## src/rtl/allocator_pkg.sv

```systemverilog
// Shared definitions for the output-channel allocator: flit-type codes,
// FSM state encoding and flit classification helpers.
package allocator_pkg;

  typedef enum logic {
    ST_IDLE = 1'b0,
    ST_BUSY = 1'b1
  } state_t;

  localparam logic [1:0] FLIT_HEAD   = 2'b10;
  localparam logic [1:0] FLIT_BODY   = 2'b00;
  localparam logic [1:0] FLIT_TAIL   = 2'b01;
  localparam logic [1:0] FLIT_SINGLE = 2'b11;

  function automatic logic is_head(input logic [1:0] f);
    return (f == FLIT_HEAD) || (f == FLIT_SINGLE);
  endfunction

  function automatic logic is_tail(input logic [1:0] f);
    return (f == FLIT_TAIL) || (f == FLIT_SINGLE);
  endfunction

endpackage

```

## src/rtl/allocator_rr_arbiter.sv

```systemverilog
// Round-robin arbiter: the search starts at ptr_i and wraps, first requester wins.
module rr_arbiter #(
  parameter int N = 5,
  localparam int SW = (N > 1) ? $clog2(N) : 1
) (
  input  logic [N-1:0]  req_i,
  input  logic [SW-1:0] ptr_i,
  output logic [N-1:0]  gnt_o,
  output logic [SW-1:0] gnt_idx_o,
  output logic          any_o
);

  logic [SW:0] w_pos;
  logic        w_found;

  // Scan requests from the pointer position, wrapping modulo N.
  always_comb begin
    gnt_o     = '0;
    gnt_idx_o = '0;
    w_found   = 1'b0;
    w_pos     = '0;
    for (int k = 0; k < N; k++) begin
      w_pos = {1'b0, ptr_i} + (SW+1)'(k);
      if (w_pos >= (SW+1)'(N)) begin
        w_pos = w_pos - (SW+1)'(N);
      end else begin
        w_pos = w_pos;
      end
      if (!w_found && req_i[w_pos[SW-1:0]]) begin
        w_found                 = 1'b1;
        gnt_o[w_pos[SW-1:0]]    = 1'b1;
        gnt_idx_o               = w_pos[SW-1:0];
      end else begin
        w_found = w_found;
      end
    end
  end

  assign any_o = |req_i;

endmodule

```

## src/rtl/allocator.sv

```systemverilog
// Wormhole output-channel allocator: grants one input at a time via round-robin
// and holds ownership until the owner's tail (or single) flit transfers.
module allocator
  import allocator_pkg::*;
#(
  parameter int IN_N        = 5,
  parameter int OUT_M       = 5,
  parameter int FLIT_ID_W   = 2,
  parameter int HOP_CNT_W   = 4,
  parameter int OUT_CHAN_ID = 0,
  localparam int RW = (OUT_M > 1) ? $clog2(OUT_M) : 1,
  localparam int SW = (IN_N > 1) ? $clog2(IN_N) : 1
) (
  input  logic                        clk_i,
  input  logic                        rst_i,
  input  logic [IN_N*RW-1:0]          rtr_res_i,
  input  logic [IN_N-1:0]             rtr_res_vld_i,
  input  logic [IN_N*HOP_CNT_W-1:0]   hop_count_i,
  input  logic [IN_N*FLIT_ID_W-1:0]   flit_id_i,
  input  logic [IN_N-1:0]             data_vld_i,
  input  logic                        forward_node_rdy_i,
  output logic [SW-1:0]               sel_o,
  output logic                        out_vld_o,
  output logic [IN_N-1:0]             chan_alloc_o
);

  state_t          r_state;
  logic [SW-1:0]   r_owner;
  logic [SW-1:0]   r_ptr;
  logic [IN_N-1:0] r_chan_alloc;

  logic [IN_N-1:0] w_req;
  logic [IN_N-1:0] w_gnt;
  logic [SW-1:0]   w_gnt_idx;
  logic            w_any;
  logic [SW-1:0]   w_ptr_nxt;
  logic [1:0]      w_owner_flit;
  logic            w_xfer;
  logic            w_unused_hop;

  assign w_unused_hop = ^hop_count_i;

  // An input requests only with a valid head-type flit routed to this output.
  always_comb begin
    w_req = '0;
    for (int i = 0; i < IN_N; i++) begin
      if (data_vld_i[i] && rtr_res_vld_i[i] &&
          (rtr_res_i[i*RW +: RW] == RW'(OUT_CHAN_ID)) &&
          is_head(flit_id_i[i*FLIT_ID_W +: 2])) begin
        w_req[i] = 1'b1;
      end else begin
        w_req[i] = 1'b0;
      end
    end
  end

  rr_arbiter #(.N(IN_N)) u_arb (
    .req_i     (w_req),
    .ptr_i     (r_ptr),
    .gnt_o     (w_gnt),
    .gnt_idx_o (w_gnt_idx),
    .any_o     (w_any)
  );

  assign w_ptr_nxt    = (w_gnt_idx == SW'(IN_N-1)) ? SW'(0) : (w_gnt_idx + SW'(1));
  assign w_owner_flit = flit_id_i[r_owner*FLIT_ID_W +: 2];
  assign w_xfer       = (r_state == ST_BUSY) && data_vld_i[r_owner] && forward_node_rdy_i;

  // Ownership FSM; the grant is taken only from IDLE, so release and re-grant never share a cycle.
  always_ff @(posedge clk_i) begin
    if (rst_i) begin
      r_state      <= ST_IDLE;
      r_owner      <= '0;
      r_ptr        <= '0;
      r_chan_alloc <= '0;
    end else begin
      case (r_state)
        ST_IDLE: begin
          if (w_any) begin
            r_state      <= ST_BUSY;
            r_owner      <= w_gnt_idx;
            r_ptr        <= w_ptr_nxt;
            r_chan_alloc <= w_gnt;
          end
        end
        ST_BUSY: begin
          if (w_xfer && is_tail(w_owner_flit)) begin
            r_state      <= ST_IDLE;
            r_chan_alloc <= '0;
          end
        end
        default: begin
          r_state      <= ST_IDLE;
          r_chan_alloc <= '0;
        end
      endcase
    end
  end

  assign sel_o        = r_owner;
  assign chan_alloc_o = r_chan_alloc;
  assign out_vld_o    = w_xfer;

endmodule

```

## config.mk

```make
export PLATFORM = asap7
export DESIGN_NAME = allocator
export DESIGN_NICKNAME = d
export VERILOG_FILES = /design/src/rtl/allocator_pkg.sv /design/src/rtl/allocator_rr_arbiter.sv /design/src/rtl/allocator.sv
export SDC_FILE = /design/constraint.sdc
export NUM_CORES = 1
export LEC_CHECK = 0
export ABC_AREA = 1
export BUFFER_PORTS_ARGS = -buffer_cell BUFx2_ASAP7_75t_R
export CAP_MARGIN = 20
export CORE_MARGIN = 2
export CORE_UTILIZATION = 40
export CORNER = TC
export CTS_CLUSTER_DIAMETER = 8
export CTS_CLUSTER_SIZE = 16
export DETAILED_ROUTE_END_ITERATION = 12
export PLACE_DENSITY = 0.65
export SYNTH_ARGS = -nofsm -noshare
export SYNTH_HDL_FRONTEND = slang
export SYNTH_SLANG_ARGS = --single-unit
export TNS_END_PERCENT = 5
```

## constraint.sdc

```tcl
# times in ps, capacitances in fF
create_clock -name clk_i -period 510 [get_ports clk_i]
set_clock_uncertainty 20 [all_clocks]
set_input_delay 51 -clock clk_i [delete_from_list [all_inputs] [get_ports clk_i]]
set_output_delay 51 -clock clk_i [all_outputs]
set_load 3 [all_outputs]
```

==> results of run 1 <==
-- report_power, final --
group	internal [W]	leakage, nW	total, W	switching (W)
sequential	0.0000366	2.65	0.0000412	0.00000464
clock	0.00000608	0.205	0.0000147	0.00000858
combinational	0.0000558	28.5	0.000160	0.000104
total	0.0000985	31.3	0.000216	0.000118
-- sequential cells by signal, summed over array words and instances (netlist names) --
signal / count
chan_alloc_o: 5
r_ptr: 3
sel_o: 3
r_state: 1
-- layout by cell type (no fill, tap or decap) --
master	instances
AOI22x1	1
NAND3x1	16
INVx2	2
AND2x2	17
BUFx2	49
NAND2x2	9
INVx3	1
AND4x1	1
OA21x2	16
INVx5	1
AOI21x1	27
NAND3x2	3
OR3x1	3
OA31x2	1
OA211x2	1
AND3x1	7
INVx4	1
BUFx3	2
DFFHQNx1	12
NOR3x1	10
INVx1	40
AO21x1	11
NAND2x1	30
OA22x2	1
NOR2x1	36
OAI21x1	13
-- layer usage --
metal	routed length (microns)	GRT usage, %	up-vias
M1	-	-	950
M3	271	9.210	114
M7	0	0	-
M4	97	3.852	18
M2	231	10.35	1150
M6	0	0	0
M5	9	0.8536	0
-- stage by stage --
stage | util [%] | std cells | power, W | hold slack, ps | area (sq um)
5_1_grt | 49.25 | 371 | 0.0002252 | 12.45 | 33.61
2_1_floorplan | - | 266 | 0.0001830 | 55.83 | 28.77
6_report | 49.25 | 371 | 0.0002162 | 14.03 | 33.61
4_1_cts | 49.25 | 371 | 0.0002172 | 13.31 | 33.61
3_3_place_gp | 48.93 | 368 | 0.0002029 | 49.40 | 33.39
3_5_place_dp | 48.93 | 368 | 0.0002032 | 49.54 | 33.39
-- critical path: cells and delay by family, from the launching register on --
family,cells,cell delay [ps]
AOI/OAI and AO/OA,3,107
DFF,1,94
buffers and inverters,2,41
and+or+nand+nor,8,182
-- final cells by class --
cell class	instances	area share, %
well taps	60	5.206
multi-input cells	203	66.90
clock buffers	3	0.6508
flip-flops and latches	12	10.41
inverters	45	6.334
repair buffers	48	10.50
-- cells by family after synthesis --
family                 count (synthesis)  share of synthesized area (%)
AOI/OAI and AO/OA                     71                          27.42
DFF                                   12                          12.16
and+or+nand+nor                      132                          50.73
buffers and inverters                 51                          9.681
-- worst max path at each step --
stage / startpoint / endpoint / depth (start not counted)
after global placement: r_ptr[0]$_SDFFE_PP0P_ / r_ptr[2]$_SDFFE_PP0P_ / 14
after global routing: r_ptr[0]$_SDFFE_PP0P_ / chan_alloc_o[4]$_SDFFE_PP0P_ / 13
after detailed placement: r_ptr[0]$_SDFFE_PP0P_ / r_ptr[2]$_SDFFE_PP0P_ / 14
after CTS: r_ptr[0]$_SDFFE_PP0P_ / sel_o[2]$_SDFFE_PP0P_ / 13
final: r_ptr[0]$_SDFFE_PP0P_ / sel_o[2]$_SDFFE_PP0P_ / 13
after floorplan: r_ptr[2]$_SDFFE_PP0P_ / sel_o[1]$_SDFFE_PP0P_ / 13
==> flow_summary.yaml, run 1 <==
hold_path:
  hold_class: "in2reg"
  whs_endpoint: "chan_alloc_o[0]$_SDFFE_PP0P_"
  min_path_cells: 2
  min_from: "rst_i"
finish:
  fillCellCount: 390
  area_growth_pct: 16.83
  drive_above_1_share_pct: 33.44
  multi_input_area_sq_um: 22.48
  register_area_sq_um: 3.499
  layout.nets: 371
  antenna_cells: 0
sta:
  setup_viol: 0
  fin_crit_sh_pct: 90.86
  tns_ps: 0
  report.final.slew_viol_count: 0
  setup_slack_ps: 46.62
  max_freq_mhz: 2158
  worst_slew_margin_rel_pct: 68.48
  rsz0062_at_grt: "no"
  fin_crit_ps: 463.4
  finalHoldViolCount: 0
  tightest_slew_ps: 100.9
die:
  coreArea_sq_um: 68.23
  io_pins: 67
  die_area_sq_um: 155.8
  die_h_microns: 12.48
  initial_utilization_pct: 42.16
  rows: 30
  fp.dieW_microns: 12.48
logic_synthesis:
  synth_most_common_cell: "INVx1"
  synth_top_flop_cell: "DFFHQNx1"
  synth_top_area_share_pct: 12.16
  netlist_area_sq_um: 28.77
  syn_inst: 266
  synthArstFlopShare_pct: 0
  yosys_warnings: 1
  yosysSeqAreaShare_pct: 12.16
  ys_top_cells_by_count: "40 x INVx1, 36 x NOR2x1, 30 x NAND2x1"
  synthesis.nets: 324
  yosys-top-cells-area: "DFFHQNx1 12%, NOR2x1 11%, AOI21x1 11%"
  synth.ff_latch_count: 12
  synthDistinctLibCells: 27
  synth.largest_area_cell: "DFFHQNx1"
  syn_area_per_cell_sq_um: 0.1081
setup_path:
  path_cells: "INVx5 -> NAND2x2 -> AOI21x1 -> INVx4 -> NAND2x2 -> NAND2x2 -> NAND2x2 -> AOI21x1 -> NAND3x2 -> NOR3x1 -> NOR3x1 -> NOR2x1 -> OA21x2"
  endpoint_kind: "register"
  r2r_cells: 13
  slowest_stage: "DFFHQNx1"
  crit_required_ps: 519
  start_kind: "register"
  crit_fanout: 7
  regToRegEndpoint: "sel_o[2]$_SDFFE_PP0P_"
  max_stage_delay_ps: 94
  arrival_ps: 473
  path_common_cell: "NAND2x2"
  critPathKind: "reg2reg"
  reg2reg_slack_ps: 47
  r2r_start: "r_ptr[0]$_SDFFE_PP0P_"
cts:
  cts_made_buffers: 3
  clock-root-buffer: "BUFx2"
  postCtsSetupBuffers: 0
  clock_sinks: 12
  clock_latency_ps: 40
  holdBufCountCts: 0
  ctsResizeCount: 0
  cts_max_level: 1
  clk_pin_slew_worst_paths_ps: 21
  tritoncts: "done"
  cts_buffer_depth: 2
routing:
  vias_per_cell: 6.016
  vias: 2232
  drt-total-wl_microns: 610
  routedWlPerCell_microns: 1.644
  first_iter_violations: 31
  drc: 0
  drt.antenna.violating_nets: 0
  dr.pass1.iters: 3
power:
  powerDensity_nw_per_um2: 6434
  max-vdd-ir-drop_mv: 1.148
  power_leakage_nw: 31.31
place:
  gp_congestion: 0.5985
  port_buffers: 46
  place_ws_ps: 49.58
  place_hpwl_microns: 538.8
global_route:
  track_usage_pct: 4.961
  grt_pass1_vias: 2161
  grt_pass1_wl_microns: 1002
  grt_max_degree: 12
  globalRoute.totalOverflow: 0
status:
  status: "complete, no violations"
flow_run:
  maxCapViolCount: 0
(Power assumes the default switching activity.)
==> run 2, diff against run 1 <==
==> constraint.sdc (replaced) <==
# times in ps, capacitances in fF
create_clock -name clk_i -period 510 [get_ports clk_i]
set_clock_uncertainty 20 [all_clocks]
set_input_delay 25.5 -clock clk_i [delete_from_list [all_inputs] [get_ports clk_i]]
set_output_delay 25.5 -clock clk_i [all_outputs]
set_load 3 [all_outputs]
==> run 2 against run 1 <==
Against the previous run: setup slack better by 3.5 ps; design area is 0.22% higher; global-route usage hardly changed; count of clock-buffer cells in the layout stayed put; via count is 0.36% lower; highest routed layer unchanged.
==> flow_summary.yaml, run 2 (synthesis gave the netlist of run 1 again) <==
status:
  status: "complete, no violations"
finish:
  final_cell_mix: "50 x BUFx2, 40 x INVx1, 36 x NOR2x1"
  layout_commonest_cell: "BUFx2"
  layout.nets: 372
  largest_reg_flops: 5
  multi_input_area_sq_um: 22.48
  register_area_sq_um: 3.499
  antenna_cells: 0
  fillCellCount: 403
  drive_above_1_share_pct: 33.65
  area_growth_pct: 17.08
setup_path:
  path_common_cell: "NAND2x2"
  start_kind: "register"
  r2r_start: "r_ptr[0]$_SDFFE_PP0P_"
  arrival_ps: 469
  crit_fanout: 7
  reg2reg_slack_ps: 50
  max_stage_delay_ps: 94
  slowest_stage: "DFFHQNx1"
  startpoint: "r_ptr[0]$_SDFFE_PP0P_"
  crit_required_ps: 519
  path_cells: "INVx5 -> NAND2x2 -> AOI21x1 -> INVx4 -> NAND2x2 -> NAND2x2 -> NAND2x2 -> AOI21x1 -> NAND3x2 -> NOR3x1 -> NOR3x1 -> NOR2x1 -> OA21x2"
  endpoint_kind: "register"
  critPathKind: "reg2reg"
die:
  rows: 30
  coreArea_sq_um: 68.23
  io_pins: 67
  die_h_microns: 12.48
  die_area_sq_um: 155.8
  fp.dieW_microns: 12.48
  initial_utilization_pct: 42.16
place:
  place_hpwl_microns: 540.8
  port_buffers: 46
  gp_congestion: 0.5999
  place_ws_ps: 50.85
routing:
  drt.antenna.violating_nets: 0
  dr.pass1.iters: 2
  vias: 2224
  vias_per_cell: 5.978
  drt-total-wl_microns: 610
  drc: 0
  first_iter_violations: 23
  routedWlPerCell_microns: 1.640
sta:
  tns_ps: 0
  setup_viol: 0
  tightest_slew_ps: 98.99
  fin_crit_ps: 459.9
  setup_slack_ps: 50.13
  max_freq_mhz: 2175
  finalHoldViolCount: 0
  rsz0062_at_grt: "no"
  worst_slew_margin_rel_pct: 69.07
  fin_crit_sh_pct: 90.17
  report.final.slew_viol_count: 0
cts:
  clock_latency_ps: 40
  tritoncts: "done"
  ctsResizeCount: 0
  cts_buffer_depth: 2
  cts_made_buffers: 3
  cts_max_level: 1
  clock-root-buffer: "BUFx2"
  clock_sinks: 12
  clk_pin_slew_worst_paths_ps: 21
global_route:
  grt_pass1_vias: 2180
  grt_pass1_wl_microns: 1012
  globalRoute.totalOverflow: 0
  grt_max_degree: 12
  track_usage_pct: 4.958
power:
  max-vdd-ir-drop_mv: 1.098
  power_leakage_nw: 31.38
  powerDensity_nw_per_um2: 6423
hold_path:
  hold_class: "in2reg"
  min_from: "rst_i"
flow_run:
  maxCapViolCount: 0
run 2: cell count changes in the layout (fill, tap and decap cells not counted):
cell   change
BUFx2      +1
run 2: critical path: cells and delay by family (launching register included):
kind | cells | cell delay, ps
AND/OR/NAND/NOR | 8 | 182
AO/OA/AOI/OAI | 3 | 105
flip-flops | 1 | 94
buffers and inverters | 2 | 40
run 2: through the flow:
stage / total power, W / cell area [sq um] / std cells / utilization, % / hold slack [ps]
after floorplan: 0.0001830 / 28.77 / 266 / - / 30.33
after global placement: 0.0002028 / 33.39 / 368 / 48.93 / 33.94
after detailed placement: 0.0002030 / 33.39 / 368 / 48.93 / 34.43
after CTS: 0.0002169 / 33.68 / 372 / 49.36 / 3.692
after global routing: 0.0002251 / 33.68 / 372 / 49.36 / 4.424
final: 0.0002163 / 33.68 / 372 / 49.36 / 3.676
run 2: path summary, 6_finish.rpt:
kind / end / cells after the start
max: sel_o[2]$_SDFFE_PP0P_ / 13
max reg2reg: sel_o[2]$_SDFFE_PP0P_ / 13
min reg2reg: chan_alloc_o[2]$_SDFFE_PP0P_ / 3
min: chan_alloc_o[1]$_SDFFE_PP0P_ / 3
run 2: where the power goes:
part           leakage, nW  switching, W  internal, W   total, W
Combinational         28.5      0.000105    0.0000559   0.000161
Clock                0.205    0.00000846   0.00000608  0.0000145
Sequential            2.65    0.00000466    0.0000366  0.0000412
run 2: metal layers:
layer	up-vias	wire length, microns	track usage (%)
M7	-	0	0
M6	0	0	0
M5	0	7	0.6935
M4	18	90	3.566
M3	118	274	9.368
M2	1136	236	10.54
M1	952	-	-
run 2: what timing repair did:
| item | CTS | global route |
|---|---|---|
| setup endpoints to repair | 0 | 0 |
| endpoints found under the hold margin | 6 | 0 |
| hold buffers | 1 | 0 |
| setup buffers | 0 | 0 |
run 2: area by class of cell:
type	count	share of cell area [%]
tap	60	5.195
sequential	12	10.39
multi-input combinational	203	66.75
inverter	45	6.320
timing repair buffer	49	10.69
clock buffer	3	0.6494
==> run 3, diff against run 2 <==
--- a/config.mk
+++ b/config.mk
@@ -14,8 +14,9 @@
 export CTS_CLUSTER_DIAMETER = 8
 export CTS_CLUSTER_SIZE = 16
 export DETAILED_ROUTE_END_ITERATION = 12
-export PLACE_DENSITY = 0.65
 export SYNTH_ARGS = -nofsm -noshare
 export SYNTH_HDL_FRONTEND = slang
+export SYNTH_HIERARCHICAL = 1
+export SYNTH_MINIMUM_KEEP_SIZE = 0
 export SYNTH_SLANG_ARGS = --single-unit
 export TNS_END_PERCENT = 5
==> run 3 against run 2 <==
Against the previous run: die area is 5.8% higher; via count is 7.5% higher; cell count is 7.0% higher.
==> flow_summary.yaml, run 3 <==
cts:
  postCtsSetupBuffers: 0
  clock-root-buffer: "BUFx2"
  clock_sinks: 12
  ctsResizeCount: 0
  cts_max_level: 1
  clk_pin_slew_worst_paths_ps: 25
  cts_buffer_depth: 2
  cts_made_buffers: 3
  tritoncts: "done"
  clock_latency_ps: 42
power:
  max-vdd-ir-drop_mv: 1.170
  p_total_w: 0.0001167
  power_leakage_nw: 35.04
  powerDensity_nw_per_um2: 3172
sta:
  report.final.slew_viol_count: 0
  max_freq_mhz: 2067
  setup_viol: 0
  tns_ps: 0
  tightest_slew_ps: 162.5
  finalHoldViolCount: 0
  fin_crit_ps: 483.8
  rsz0062_at_grt: "no"
  worst_slew_margin_rel_pct: 49.23
  fin_crit_sh_pct: 94.85
place:
  port_buffers: 46
  gp_congestion: 0.5607
  place_hpwl_microns: 589.4
logic_synthesis:
  synth_top_flop_cell: "DFFHQNx1"
  ys_top_cells_by_count: "38 x INVx1, 35 x NOR2x1, 29 x OAI21x1"
  synthDistinctLibCells: 29
  yosys-top-cells-area: "DFFHQNx1 11%, OAI21x1 11%, NAND3x1 10%"
  syn_area_per_cell_sq_um: 0.1123
  synthArstFlopShare_pct: 0
  synth_most_common_cell: "INVx1"
  yosysSeqAreaShare_pct: 11.20
  synth.largest_area_cell: "DFFHQNx1"
  yosys_warnings: 33
  syn_inst: 278
  synth.ff_latch_count: 12
  synth_top_area_share_pct: 11.20
  netlist_area_sq_um: 31.23
  synthesis.nets: 336
routing:
  vias_per_cell: 6.008
  first_iter_violations: 32
  vias: 2391
  drc: 0
  drt-total-wl_microns: 669
  drt.antenna.violating_nets: 0
  routedWlPerCell_microns: 1.681
  dr.pass1.iters: 3
setup_path:
  arrival_ps: 497
  crit_required_ps: 523
  crit_fanout: 9
  endpoint_kind: "register"
  r2r_cells: 15
  cp_num_buf_inv: 1
  max_stage_delay_ps: 69
  path_cells: "INVx1 -> XNOR2x2 -> NOR2x1 -> NAND2x1 -> AOI21x1 -> OAI21x1 -> NAND2x2 -> NOR3x2 -> NAND3x1 -> NAND3x1 -> XOR2x2 -> NAND2x1 -> AOI21x1 -> AO21x1 -> AND2x2"
  crit_family: "simple AND/OR/NAND/NOR gates"
  critPathKind: "reg2reg"
  reg2reg_slack_ps: 26
  slowest_stage: "XNOR2x2"
  r2r_start: "r_ptr[0]$_SDFFE_PP0P_"
  regToRegEndpoint: "r_ptr[2]$_SDFFE_PP0P_"
  start_kind: "register"
die:
  fp.dieW_microns: 12.84
  io_pins: 67
  die_h_microns: 12.84
  coreArea_sq_um: 75.58
  rows: 32
  initial_utilization_pct: 41.32
  die_area_sq_um: 164.8
global_route:
  grt_pass1_wl_microns: 1110
  grt_max_degree: 12
  track_usage_pct: 5.078
  globalRoute.totalOverflow: 0
  grt_pass1_vias: 2253
status:
  status: "complete, no violations"
flow_run:
  maxCapViolCount: 0
finish:
  multi_input_area_sq_um: 23.74
  area_growth_pct: 17.84
  fin_util_pct: 48.69
  layout.nets: 393
  register_area_sq_um: 3.499
  final_cell_mix: "51 x BUFx2, 38 x INVx1, 35 x NOR2x1"
  largest_reg_flops: 5
  fillCellCount: 439
  layout_commonest_cell: "BUFx2"
  drive_above_1_share_pct: 36.23
  antenna_cells: 0
hold_path:
  whs_endpoint: "chan_alloc_o[0]$_SDFFE_PP0P_"
  min_from: "rst_i"
  min_path_cells: 4
  hold_class: "in2reg"
[run 3: changes by cell type in the layout (fill, tap and decap cells not counted), sizes merged, moves of 3 or more]
cell   delta
AND2      -3
AO21      -3
OAI21    +16
NAND2     -4
OA21      -9
AND5      +5
AND3      -5
BUF      +17
NOR2      +4
[run 3: cell type report]
cell class,instances,share of cell area (%)
multi-input cells,206,64.50
inverters,47,6.458
well taps,64,5.071
repair buffers,65,13.55
flip-flops and latches,12,9.509
clock buffers,4,0.9113
[run 3: metrics by stage]
stage	setup WS, ps	cell area (sq um)	cells	hold WS (ps)
3_5_place_dp	26.01	36.32	392	32.69
3_3_place_gp	29.34	36.32	392	32.33
2_1_floorplan	54.72	31.23	278	29.07
4_1_cts	26.53	36.80	398	15.90
5_1_grt	4.536	36.80	398	16.00
6_report	26.24	36.80	398	15.89
[run 3: how the worst max path moves through the flow]
stage,from,end,slack (ps),depth (start not counted)
4_1_cts,r_ptr[1]$_SDFFE_PP0P_,r_ptr[2]$_SDFFE_PP0P_,27,17
5_1_grt,r_ptr[1]$_SDFFE_PP0P_,r_ptr[2]$_SDFFE_PP0P_,5,17
2_1_floorplan,r_ptr[0]$_SDFFE_PP0P_,r_ptr[2]$_SDFFE_PP0P_,55,17
3_5_place_dp,r_ptr[0]$_SDFFE_PP0P_,r_ptr[2]$_SDFFE_PP0P_,26,15
3_3_place_gp,r_ptr[1]$_SDFFE_PP0P_,r_ptr[2]$_SDFFE_PP0P_,29,17
6_report,r_ptr[0]$_SDFFE_PP0P_,r_ptr[2]$_SDFFE_PP0P_,26,15
[run 3: power breakdown]
part / internal (W) / total, W / leakage (nW) / switching, W
sequential: 0.0000292 / 0.0000311 / 2.64 / 0.00000189
clock: 0.00000960 / 0.0000196 / 0.341 / 0.0000100
combinational: 0.0000261 / 0.0000660 / 32.1 / 0.0000399
total: 0.0000649 / 0.000117 / 35.0 / 0.0000518
[run 3: repair_timing]
item | CTS | global route
setup endpoints to repair | 0 | 0
hold endpoints to repair | 6 | 0
hold buffers | 2 | 0
[run 3: routing by layer]
layer | routed length (microns) | vias up | track usage [%] | share of wire, %
M7 | 0 | - | 0 | 0
M3 | 311 | 96 | 9.640 | 46
M1 | - | 1013 | - | -
M6 | 0 | 0 | 0 | 0
M2 | 277 | 1264 | 11.49 | 41
M4 | 67 | 18 | 2.585 | 10
M5 | 13 | 0 | 0.9408 | 1.9
[run 3: cell families after synthesis]
family / after synthesis / synth area share [%]
xor gates and xnor gates: 3 / 1.541
buffers and inverters: 60 / 12.79
AOI/OAI and AO/OA: 73 / 26.38
and+or+nand+nor: 130 / 48.09
DFF: 12 / 11.20
[run 3: worst min-delay path, cell delays in order]
cell	delay, ps
BUFx2	13
BUFx2	17
BUFx2	26
AOI21x1	11
